[src/rtl/pc_bpu_pkg.sv]
// Shared definitions for the fetch PC unit: counter encodings, default BTB
// geometry and the saturating 2-bit counter step.
package pc_bpu_pkg;

    typedef enum logic [1:0] {
        SNT = 2'd0,
        WNT = 2'd1,
        WT  = 2'd2,
        ST  = 2'd3
    } cnt_e;

    localparam int DEF_PC_WIDTH    = 32;
    localparam int DEF_BTB_ENTRIES = 16;
    localparam int DEF_TAG_WIDTH   = 10;
    localparam int PC_INC          = 4;

    function automatic logic [1:0] cnt_next(input logic [1:0] c, input logic taken);
        if (taken) begin
            return (c == ST) ? c : c + 2'd1;
        end
        return (c == SNT) ? c : c - 2'd1;
    endfunction

endpackage

[src/rtl/pc_bpu_btb.sv]
// Direct-mapped branch target buffer: combinational lookup on the fetch PC and
// a training port fed from EX, one write per cycle.
module pc_bpu_btb
    import pc_bpu_pkg::*;
#(
    parameter int         PC_WIDTH    = DEF_PC_WIDTH,
    parameter int         BTB_ENTRIES = DEF_BTB_ENTRIES,
    parameter int         TAG_WIDTH   = DEF_TAG_WIDTH,
    parameter logic [1:0] CNT_INIT    = WNT
) (
    input  logic                clk,
    input  logic                rst,
    input  logic [PC_WIDTH-1:0] lookup_pc,
    output logic                lookup_taken,
    output logic [PC_WIDTH-1:0] lookup_target,
    input  logic                train_en,
    input  logic [PC_WIDTH-1:0] train_pc,
    input  logic                train_taken,
    input  logic                train_jmp,
    input  logic [PC_WIDTH-1:0] train_target
);

    localparam int IDX_W  = $clog2(BTB_ENTRIES);
    localparam int TAG_LO = IDX_W + 2;
    localparam int TAG_HI = TAG_LO + TAG_WIDTH - 1;

    logic [BTB_ENTRIES-1:0]        valid_q;
    logic [BTB_ENTRIES-1:0]        jmp_q;
    logic [BTB_ENTRIES-1:0][1:0]   cnt_q;
    logic [TAG_WIDTH-1:0]          tag_q    [BTB_ENTRIES];
    logic [PC_WIDTH-1:0]           target_q [BTB_ENTRIES];

    logic [IDX_W-1:0]     lk_idx, tr_idx;
    logic [TAG_WIDTH-1:0] lk_tag, tr_tag;
    logic                 lk_hit, tr_hit;
    logic                 unused_lk, unused_tr;

    assign lk_idx    = lookup_pc[IDX_W+1:2];
    assign lk_tag    = lookup_pc[TAG_HI:TAG_LO];
    assign tr_idx    = train_pc[IDX_W+1:2];
    assign tr_tag    = train_pc[TAG_HI:TAG_LO];
    // Byte-offset and above-tag bits take no part in indexing or matching.
    assign unused_lk = ^{lookup_pc[1:0], lookup_pc >> (TAG_HI + 1)};
    assign unused_tr = ^{train_pc[1:0], train_pc >> (TAG_HI + 1)};

    assign lk_hit        = valid_q[lk_idx] && (tag_q[lk_idx] == lk_tag);
    assign tr_hit        = valid_q[tr_idx] && (tag_q[tr_idx] == tr_tag);
    assign lookup_taken  = lk_hit && (jmp_q[lk_idx] || cnt_q[lk_idx][1]);
    assign lookup_target = target_q[lk_idx];

    // Control state: valid bits and counters are cleared by reset.
    always_ff @(posedge clk) begin
        if (rst) begin
            valid_q <= '0;
            cnt_q   <= {BTB_ENTRIES{CNT_INIT}};
        end else if (train_en) begin
            if (tr_hit) begin
                cnt_q[tr_idx] <= cnt_next(cnt_q[tr_idx], train_taken);
            end else if (train_taken) begin
                valid_q[tr_idx] <= 1'b1;
                cnt_q[tr_idx]   <= train_jmp ? 2'(WT) : cnt_next(CNT_INIT, 1'b1);
            end
        end
    end

    // Payload: only meaningful behind a valid bit, so it carries no reset.
    always_ff @(posedge clk) begin
        if (!rst && train_en && train_taken) begin
            tag_q[tr_idx]    <= tr_tag;
            target_q[tr_idx] <= train_target;
            jmp_q[tr_idx]    <= train_jmp;
        end
    end

endmodule

[src/rtl/pc_bpu.sv]
// Fetch PC register with BTB-based prediction, EX mispredict detection and
// the next-pc priority mux.
module pc_bpu
    import pc_bpu_pkg::*;
#(
    parameter int                  PC_WIDTH    = DEF_PC_WIDTH,
    parameter int                  BTB_ENTRIES = DEF_BTB_ENTRIES,
    parameter int                  TAG_WIDTH   = DEF_TAG_WIDTH,
    parameter logic [PC_WIDTH-1:0] RESET_PC    = '0,
    parameter logic [1:0]          CNT_INIT    = WNT
) (
    input  logic                clk,
    input  logic                rst,
    input  logic                cpu_en,
    input  logic                pc_stall,
    input  logic                ctrl_redirect,
    input  logic [PC_WIDTH-1:0] ctrl_pc,
    input  logic                ex_valid,
    input  logic                ex_is_jmp,
    input  logic [PC_WIDTH-1:0] ex_pc,
    input  logic                ex_taken,
    input  logic [PC_WIDTH-1:0] ex_target,
    input  logic                ex_predt_taken,
    input  logic [PC_WIDTH-1:0] ex_predt_target,
    output logic [PC_WIDTH-1:0] pc,
    output logic                predt_taken,
    output logic [PC_WIDTH-1:0] predt_target,
    output logic                mispredict
);

    logic [PC_WIDTH-1:0] pc_q, pc_next, pc_inc, redirect_pc, btb_target;
    logic                btb_taken;

    pc_bpu_btb #(
        .PC_WIDTH    (PC_WIDTH),
        .BTB_ENTRIES (BTB_ENTRIES),
        .TAG_WIDTH   (TAG_WIDTH),
        .CNT_INIT    (CNT_INIT)
    ) u_btb (
        .clk           (clk),
        .rst           (rst),
        .lookup_pc     (pc_q),
        .lookup_taken  (btb_taken),
        .lookup_target (btb_target),
        .train_en      (cpu_en && ex_valid),
        .train_pc      (ex_pc),
        .train_taken   (ex_taken),
        .train_jmp     (ex_is_jmp),
        .train_target  (ex_target)
    );

    assign pc           = pc_q;
    assign pc_inc       = pc_q + PC_WIDTH'(PC_INC);
    assign predt_taken  = btb_taken;
    assign predt_target = btb_taken ? btb_target : pc_inc;

    assign mispredict  = ex_valid && ((ex_taken != ex_predt_taken) ||
                                      (ex_taken && (ex_target != ex_predt_target)));
    assign redirect_pc = ex_taken ? ex_target : ex_pc + PC_WIDTH'(PC_INC);

    // A mispredict beats a stall: the stalled instruction is being flushed.
    always_comb begin
        pc_next = pc_inc;
        if (ctrl_redirect) begin
            pc_next = ctrl_pc;
        end else if (mispredict) begin
            pc_next = redirect_pc;
        end else if (pc_stall) begin
            pc_next = pc_q;
        end else if (predt_taken) begin
            pc_next = predt_target;
        end
    end

    always_ff @(posedge clk) begin
        if (rst) begin
            pc_q <= RESET_PC;
        end else if (cpu_en) begin
            pc_q <= pc_next;
        end
    end

endmodule

[config.mk]
export PLATFORM = ihp-sg13g2
export DESIGN_NAME = pc_bpu
export DESIGN_NICKNAME = d
export VERILOG_FILES = /design/src/rtl/pc_bpu_pkg.sv /design/src/rtl/pc_bpu_btb.sv /design/src/rtl/pc_bpu.sv
export SDC_FILE = /design/constraint.sdc
export NUM_CORES = 1
export LEC_CHECK = 0
export ABC_CLOCK_PERIOD_IN_PS = 4059
export BUFFER_PORTS_ARGS = -buffer_cell sg13g2_buf_1
export CAP_MARGIN = 0
export CORE_MARGIN = 22
export CORE_UTILIZATION = 35
export CTS_BUF_LIST = sg13g2_buf_2 sg13g2_buf_4 sg13g2_buf_8
export DETAILED_ROUTE_END_ITERATION = 6
export HOLD_SLACK_MARGIN = 0.05
export PLACE_DENSITY = 0.5
export SETUP_SLACK_MARGIN = 0.4
export SLEW_MARGIN = 15
export SYNTH_ARGS = -nofsm -noshare
export SYNTH_HDL_FRONTEND = slang
export SYNTH_HIERARCHICAL = 1
export SYNTH_SLANG_ARGS = --single-unit
[constraint.sdc]
create_clock -name clk -period 4.06 [get_ports clk]
set_clock_uncertainty 0.15 [all_clocks]
set_input_delay 0.609 -clock clk [delete_from_list [all_inputs] [get_ports clk]]
set_output_delay 0.609 -clock clk [all_outputs]
set_load 0.05 [all_outputs]
==> results of run 1 <==
==> state kept, by name, summed over array words and instances (netlist names) <==
signal          flops
u_btb/jmp_q        16
u_btb/cnt_q        32
u_btb/target_q    512
pc                 32
u_btb/valid_q      16
u_btb/tag_q       160
==> what timing repair did <==
action,in CTS,in global routing
endpoints found under the setup margin,32,31
endpoints found under the hold margin,0,0
pin swaps,2,4
resized for setup,45,33
setup buffers,6,14
==> area by class of cell <==
cell class                 instances  area, µm²  area share (%)
clock inverter                     3       23.6          0.0282
sequential                       768      37600            45.0
timing repair buffer             663       6010            7.19
multi-input combinational       1766      31100            37.2
antenna                            5       27.2          0.0326
clock buffer                     129       3040            3.64
tie                              768       5570            6.67
inverter                          35        196           0.234
==> metrics by stage <==
stage                     instances  setup WS [ns]  util (%)  hold slack (ns)  total power, mW
after floorplan                3650          0.453         -            0.122             12.6
after global placement         3980          0.372      39.3            0.140             13.1
after detailed placement       3980          0.383      39.3            0.140             13.1
after CTS                      4118          0.403      40.9            0.149             17.4
after global routing           4132          0.397      41.0            0.161             17.9
final                          4137          0.616      41.0            0.149             17.4
==> where the power goes <==
part / internal [mW] / switching (mW)
clock: 2.33 / 2.01
sequential: 11.0 / 0.250
combinational: 0.986 / 0.832
total: 14.3 / 3.09
==> critical path, cell delays in order (launching register included) <==
cell and delay (ns):
sg13g2_dfrbpq_2 0.26, sg13g2_buf_2 0.17, sg13g2_buf_2 0.23, sg13g2_buf_2 0.22, sg13g2_buf_2 0.20, sg13g2_buf_2 0.23
sg13g2_mux4_1 0.30, sg13g2_mux4_1 0.26, sg13g2_nand2_1 0.06, sg13g2_o21ai_1 0.18, sg13g2_buf_8 0.15
==> routing by layer <==
layer / vias up / wire [µm] / GRT usage (%)
Metal5: - / 36 / 0
Metal4: 8 / 1900 / 0.0150
Metal3: 238 / 89800 / 16.8
Metal2: 12100 / 89200 / 20.6
Metal1: 13200 / - / -
==> path summary, 6_finish.rpt <==
check / slack, ns / from / to
max reg2reg: 1.24 / pc[2]$_SDFFE_PP0P_ / pc[2]$_SDFFE_PP0P_
min: 0.15 / u_btb/valid_q[10]$_SDFFE_PP0P_ / u_btb/valid_q[10]$_SDFFE_PP0P_
max: 0.62 / pc[4]$_SDFFE_PP0P_ / predt_target[29]
min reg2reg: 0.15 / u_btb/valid_q[10]$_SDFFE_PP0P_ / u_btb/valid_q[10]$_SDFFE_PP0P_
==> logic make-up after synthesis <==
| family | Yosys count | synth area share, % |
|---|---|---|
| compound gates | 224 | 3.08 |
| xor+xnor | 108 | 2.18 |
| simple gates | 442 | 5.58 |
| other cells | 2 | 0.0202 |
| flops | 768 | 52.4 |
| mux | 992 | 32.4 |
| buf+inv | 348 | 4.35 |
==> cells in the mapped netlist (all sizes together), types with 34 or more instances <==
master / n / area share, %
nor3: 57 / 0.75
dfrbpq: 768 / 52
mux4: 264 / 14
xor2: 53 / 1.1
nor2: 73 / 0.75
nand3: 34 / 0.43
a21oi: 68 / 0.87
mux2: 728 / 18
buf: 313 / 4.1
xnor2: 55 / 1.1
nand2: 120 / 1.2
nor2b: 36 / 0.46
o21ai: 106 / 1.3
inv: 35 / 0.27
==> impl_metrics.csv, run 1 <==
group,metric,value,unit
logic_synthesis,most_instantiated_flip_flop_cell_in_the_synthesis_netlist,"sg13g2_dfrbpq_1",
worst_setup_path,timing.critical_path.fanout_max,8,
logic_synthesis,yosysWarningCount,4,
hold_path,whs_path_depth,2,
placement,place.port_buffers,202,
floorplan,fp.coreArea,0.204,mm²
finish,post-route-cell-area,0.0836,mm²
timing,clock.fmax,290,MHz
routing,antenna_left,0,
timing,finalSetupViolations,0,
cts,cts_root_buffer,"sg13g2_buf_8",
worst_setup_path,ff2ff_path_depth,16,
cts,tritoncts_clock_tree,"done",
logic_synthesis,postSynthAreaPerCell,24.9,µm²
status,violated_checks,"fanout limit",
timing,final_hold_viol_count,0,
finish,most-common-layout-cells,"768 x sg13g2_tiehi, 765 x sg13g2_dfrbpq_1, 727 x sg13g2_mux2_1, 514 x sg13g2_buf_1, 264 x sg13g2_mux4_1",
floorplan,die_width,497,µm
run,timing.max_cap.violations,0,
grt,global_router_s_overall_resource_usage,9.29,%
floorplan,well_tap_count,0,
power,worst_ir_drop_vdd,3.14,mV
placement,routabilityCongestion,0.507,
grt,grt_overflow_total,0,
finish,leading_cell_type_in_the_layout_fill_and_taps_excluded,"sg13g2_tiehi",
cts,clockBufferDepth,3,
floorplan,top_level_ports,203,
status,status,"finished with violations",
logic_synthesis,seq_area_frac_synth,52.4,%
grt,number_of_global_route_vias_before_repair,28100,
power,pwr_density_cell,208,mW/mm²
cts,cts_num_sinks,768,
cts,clk-insertion-delay-late,0.42,ns
logic_synthesis,area_of_the_mapped_netlist,0.0718,mm²
hold_path,min-delay-path-class,"register to register",
cts,htree_levels,4,
grt,grt_pass1_wl,251000,µm
timing,max_fanout_violation_count,2,
floorplan,core.rowCount,119,
finish,fillerInstances,12100,
finish,fin_nets,4253,
timing,max_slew_margin,73.9,%
floorplan,initial_core_util,35.3,%
cts,cts_buffers,114,
routing,route.detailed.drc,0,
routing,via_per_inst,6.19,
cts,hold_buffers,0,
routing,post_detailed_routing_wire_length,181000,µm
timing,timing_max_transition_violations_final,0,
worst_setup_path,category_of_the_worst_setup_path_launch_point,"register",
routing,vias,25600,
placement,placed_cell_area,0.0800,mm²
worst_setup_path,worst-setup-path-type,"register to output pin",
logic_synthesis,syn_inst,2884,
timing,final.min_clock_period,3.44,ns
worst_setup_path,endpoint_kind,"output pin",
floorplan,dieArea,0.247,mm²
worst_setup_path,crit_required,3.30,ns
worst_setup_path,critPathArrivalTime,2.69,ns
routing,drt_pre_antenna_iters,4,
floorplan,floorplan.die.height,497,µm
finish,layout-drive-gt1-share,7.36,%
timing,portion_of_the_clock_cycle_consumed_by_the_worst_path_in_the_final_layout,84.8,%
grt,grt_max_degree,17,
routing,wl_per_cell,43.7,µm
placement,dp.final_hpwl,141000,µm
cts,clk_pin_slew,0.04,ns
finish,area_delta_synth_final,16.4,%
routing,drt_iter0_markers,1175,
logic_synthesis,yosysUniqueCellTypes,41,
timing,fin_setup_tns,0,ns
grt,antenna_violations_before_repair,5,
logic_synthesis,synth.ff_latch_count,768,
timing,setup_repair_after_global_routing_missed_its_margin,"true",
timing,tightestPinTransition,0.654,ns
power,p_leak,7930,nW
Note: power is estimated with default switching activity, not from simulation.
==> run 2: changes to the inputs <==
ABC_AREA = 1   (was not set)
ABC_CLOCK_PERIOD_IN_PS = 2850   (was 4059)
PLACE_DENSITY = 0.51   (was 0.5)
clock period = 2.85 ns   (was 4.06 ns; I/O delays follow)
==> impl_metrics.csv, run 2 <==
group,metric,value,unit
routing,antenna_left,0,
run,timing.max_cap.violations,0,
cts,cts_buffers,114,
routing,route.detailed.drc,0,
finish,fin_nets,7262,
finish,post-route-cell-area,0.0964,mm²
timing,max_fanout_violation_count,1,
timing,timing_max_transition_violations_final,0,
routing,via_per_inst,5.72,
hold_path,hold_path.startpoint,"u_btb/target_q[14][6]$_DFFE_PP_",
floorplan,fp.coreArea,0.217,mm²
worst_setup_path,regToRegEndpoint,"pc[13]$_SDFFE_PP0P_",
floorplan,well_tap_count,0,
logic_synthesis,postSynthAreaPerCell,14.4,µm²
timing,final.min_clock_period,3.43,ns
power,p_int,20.2,mW
logic_synthesis,area_of_the_mapped_netlist,0.0765,mm²
routing,drt_iter0_markers,2197,
worst_setup_path,endpoint_kind,"output pin",
power,sequentialPowerShare,62.9,%
cts,tritoncts_clock_tree,"done",
routing,wl_per_cell,30.4,µm
logic_synthesis,simple_gate_share_of_the_synthesized_area,23.9,%
worst_setup_path,worst-r2r-setup-slack,-0.56,ns
routing,post_detailed_routing_wire_length,217000,µm
status,status,"finished with violations",
timing,max_slew_margin,85.1,%
grt,number_of_global_route_vias_before_repair,40700,
logic_synthesis,yosysUniqueCellTypes,37,
worst_setup_path,buffers_plus_inverters_on_the_worst_setup_path,27,
placement,post-place-ws,-0.648,ns
grt,global_router_s_overall_resource_usage,10.4,%
finish,finalCoreUtilization,44.4,%
timing,worst_slack,-0.577,ns
logic_synthesis,synth.most_common_cell,"sg13g2_nand2_1",
timing,finalSetupViolations,47,
finish,area_delta_synth_final,26.0,%
cts,clk-insertion-delay-late,0.42,ns
timing,setup_repair_after_global_routing_missed_its_margin,"true",
worst_setup_path,worst_path_largest_cell_delay,0.20,ns
logic_synthesis,most_instantiated_flip_flop_cell_in_the_synthesis_netlist,"sg13g2_dfrbpq_1",
logic_synthesis,synth-xor-area-share,0.474,%
finish,largest-register,"u_btb/target_q",
timing,fin_worst_hold_slack,0.136,ns
cts,cts_num_sinks,768,
floorplan,initial_core_util,35.2,%
finish,number_of_flip_flops_under_the_largest_register_name,512,
finish,biggest_regs,"u_btb/target_q x512, u_btb/tag_q x160",
grt,grt_pass1_wl,312000,µm
logic_synthesis,yosys.area.top_type,"sg13g2_dfrbpq_1",
power,sw_frac_of_total,20.6,%
timing,clock.fmax,292,MHz
power,share_clk_of_total_power,24.6,%
logic_synthesis,synth_comb_area_leader,"simple AND/OR/NAND/NOR gates",
worst_setup_path,crit_path_frequent_cell,"sg13g2_buf_1",
cts,clockBufferDepth,3,
routing,vias,40900,
floorplan,core.rowCount,123,
worst_setup_path,cpMaxStageDelayCell,"sg13g2_dfrbpq_2",
logic_synthesis,synth-compound-area-share,17.5,%
timing,tightestPinTransition,0.375,ns
worst_setup_path,worst-setup-path-type,"register to output pin",
routing,drt_pre_antenna_iters,5,
finish,layout-drive-gt1-share,13.8,%
logic_synthesis,muxShareOfSynthArea,0.0474,%
status,violated_checks,"fanout limit, setup timing",
logic_synthesis,synthTopCellsByCount,"1077 x sg13g2_nand2_1, 961 x sg13g2_o21ai_1, 768 x sg13g2_dfrbpq_1, 481 x sg13g2_nand3_1, 409 x sg13g2_inv_1",
worst_setup_path,ff2ff_path_depth,37,
logic_synthesis,syn_inst,5318,
timing,final_hold_viol_count,0,
worst_setup_path,crit_path_start,"pc[3]$_SDFFE_PP0P_",
power,p_leak,8010,nW
grt,grt_overflow_total,0,
worst_setup_path,category_of_the_worst_setup_path_launch_point,"register",
grt,grt_max_degree,17,
power,p_comb_share,12.4,%
placement,dp.final_hpwl,169000,µm
floorplan,die_width,512,µm
floorplan,floorplan.die.height,512,µm
worst_setup_path,timing.critical_path.max_delay_family,"buffers and inverters",
finish,insertedDiodeCount,0,
finish,leading_cell_type_in_the_layout_fill_and_taps_excluded,"sg13g2_nand2_1",
placement,routabilityCongestion,0.504,
timing,portion_of_the_clock_cycle_consumed_by_the_worst_path_in_the_final_layout,120,%
logic_synthesis,yosysWarningCount,4,
logic_synthesis,seq_area_frac_synth,49.2,%
power,pwr_density_cell,264,mW/mm²
power,worst_ir_drop_vdd,14.0,mV
cts,htree_levels,4,
logic_synthesis,synthTopCellsByArea,"sg13g2_dfrbpq_1 49%, sg13g2_o21ai_1 11%, sg13g2_nand2_1 10%",
worst_setup_path,critPathArrivalTime,2.85,ns
placement,place.port_buffers,202,
finish,most-common-layout-cells,"1059 x sg13g2_nand2_1, 961 x sg13g2_o21ai_1, 833 x sg13g2_buf_1, 768 x sg13g2_tiehi, 763 x sg13g2_dfrbpq_1",
worst_setup_path,crit_required,2.27,ns
worst_setup_path,r2r-start,"pc[4]$_SDFFE_PP0P_",
worst_setup_path,timing.critical_path.fanout_max,2,
cts,cts_root_buffer,"sg13g2_buf_8",
logic_synthesis,synth_top_area_share,49.2,%
worst_setup_path,cp.depth,32,
grt,antenna_violations_before_repair,5,
worst_setup_path,cp-endpoint,"predt_target[6]",
hold_path,min-delay-path-class,"register to register",
power,power.net_switching,5.25,mW
floorplan,dieArea,0.262,mm²
cts,clk_pin_slew,0.03,ns
floorplan,top_level_ports,203,
placement,placed_cell_area,0.0899,mm²
logic_synthesis,synth.ff_latch_count,768,
power,totalPowerFinal,25.5,mW
[run 2: changes by cell type after synthesis, moves of 48 or more]
cell	delta
sg13g2_nand3_1	+447
sg13g2_nand2b_1	+93
sg13g2_mux2_1	-725
sg13g2_nor2_1	+122
sg13g2_nand2_2	+126
sg13g2_mux4_1	-264
sg13g2_a22oi_1	+52
sg13g2_xor2_1	-48
sg13g2_a21oi_1	+318
sg13g2_o21ai_1	+855
sg13g2_buf_2	+70
sg13g2_inv_1	+375
sg13g2_nand2_1	+958
sg13g2_nor2_2	+97
[run 2: power groups by stage]
| stage | Clock, mW | Combinational [mW] | Sequential (mW) |
|---|---|---|---|
| global placement | 0 | 2.95 | 16.2 |
| floorplan | 0 | 1.80 | 16.1 |
| detailed placement | 0 | 2.97 | 16.2 |
| global route | 6.74 | 3.51 | 16.1 |
| finish | 6.28 | 3.17 | 16.0 |
| CTS | 6.32 | 3.12 | 16.0 |
[run 2: tightest hold or removal path: cells and delay by family (launching register included)]
kind | cells | cell delay [ns]
compound gates | 1 | 0.04
flops | 1 | 0.17
simple gates | 1 | 0.04
[run 2: what timing repair did]
action,in CTS,in global routing
setup buffers,195,18
gates resized for setup,183,78
hold buffers,19,1
pin swaps,64,57
endpoints found under the hold margin,21,1
endpoints found under the setup margin,97,103
[run 2: area by class of cell]
cell class                 count  area [µm²]
fill                       13500      121000
multi-input combinational   3685       32400
timing repair buffer        1361       15200
clock inverter                 5        27.2
clock buffer                 130        3070
inverter                     427        2470
sequential                   768       37600
tie                          768        5570
[run 2: stage by stage]
stage | TNS, ns | std cells
floorplan | -2.27 | 6084
detailed placement | -22.26 | 6776
global route | -26.05 | 7144
global placement | -19.58 | 6774
finish | -17.05 | 7144
CTS | -13.20 | 7125
[run 2: worst min path at each step]
stage                                  endpoint  depth (start not counted)
4_1_cts                     pc[16]$_SDFFE_PP0P_                          3
5_1_grt                     pc[10]$_SDFFE_PP0P_                          4
3_3_place_gp   u_btb/target_q[12][24]$_DFFE_PP_                          2
2_1_floorplan          u_btb/jmp_q[1]$_DFFE_PP_                          2
6_report        u_btb/target_q[14][6]$_DFFE_PP_                          2
3_5_place_dp   u_btb/target_q[12][21]$_DFFE_PP_                          2
[run 2: layer usage]
metal	track usage, %	routed length (µm)	part of all wire, %
Metal2	24.9	113000	52
Metal3	17.0	96500	44
Metal4	0.457	7830	3.6
Metal5	0.0576	414	0.19
[run 2: cells by family (layout without fill, tap and decap cells)]
logic type | count (synthesis) | count (layout)
AOI/OAI and AO/OA | 1448 | 1448
DFF | 768 | 768
and+or+nand+nor | 2210 | 2210
buffers and inverters | 863 | 1923
other | 2 | 768
muxes | 2 | 2
xor gates and xnor gates | 25 | 25
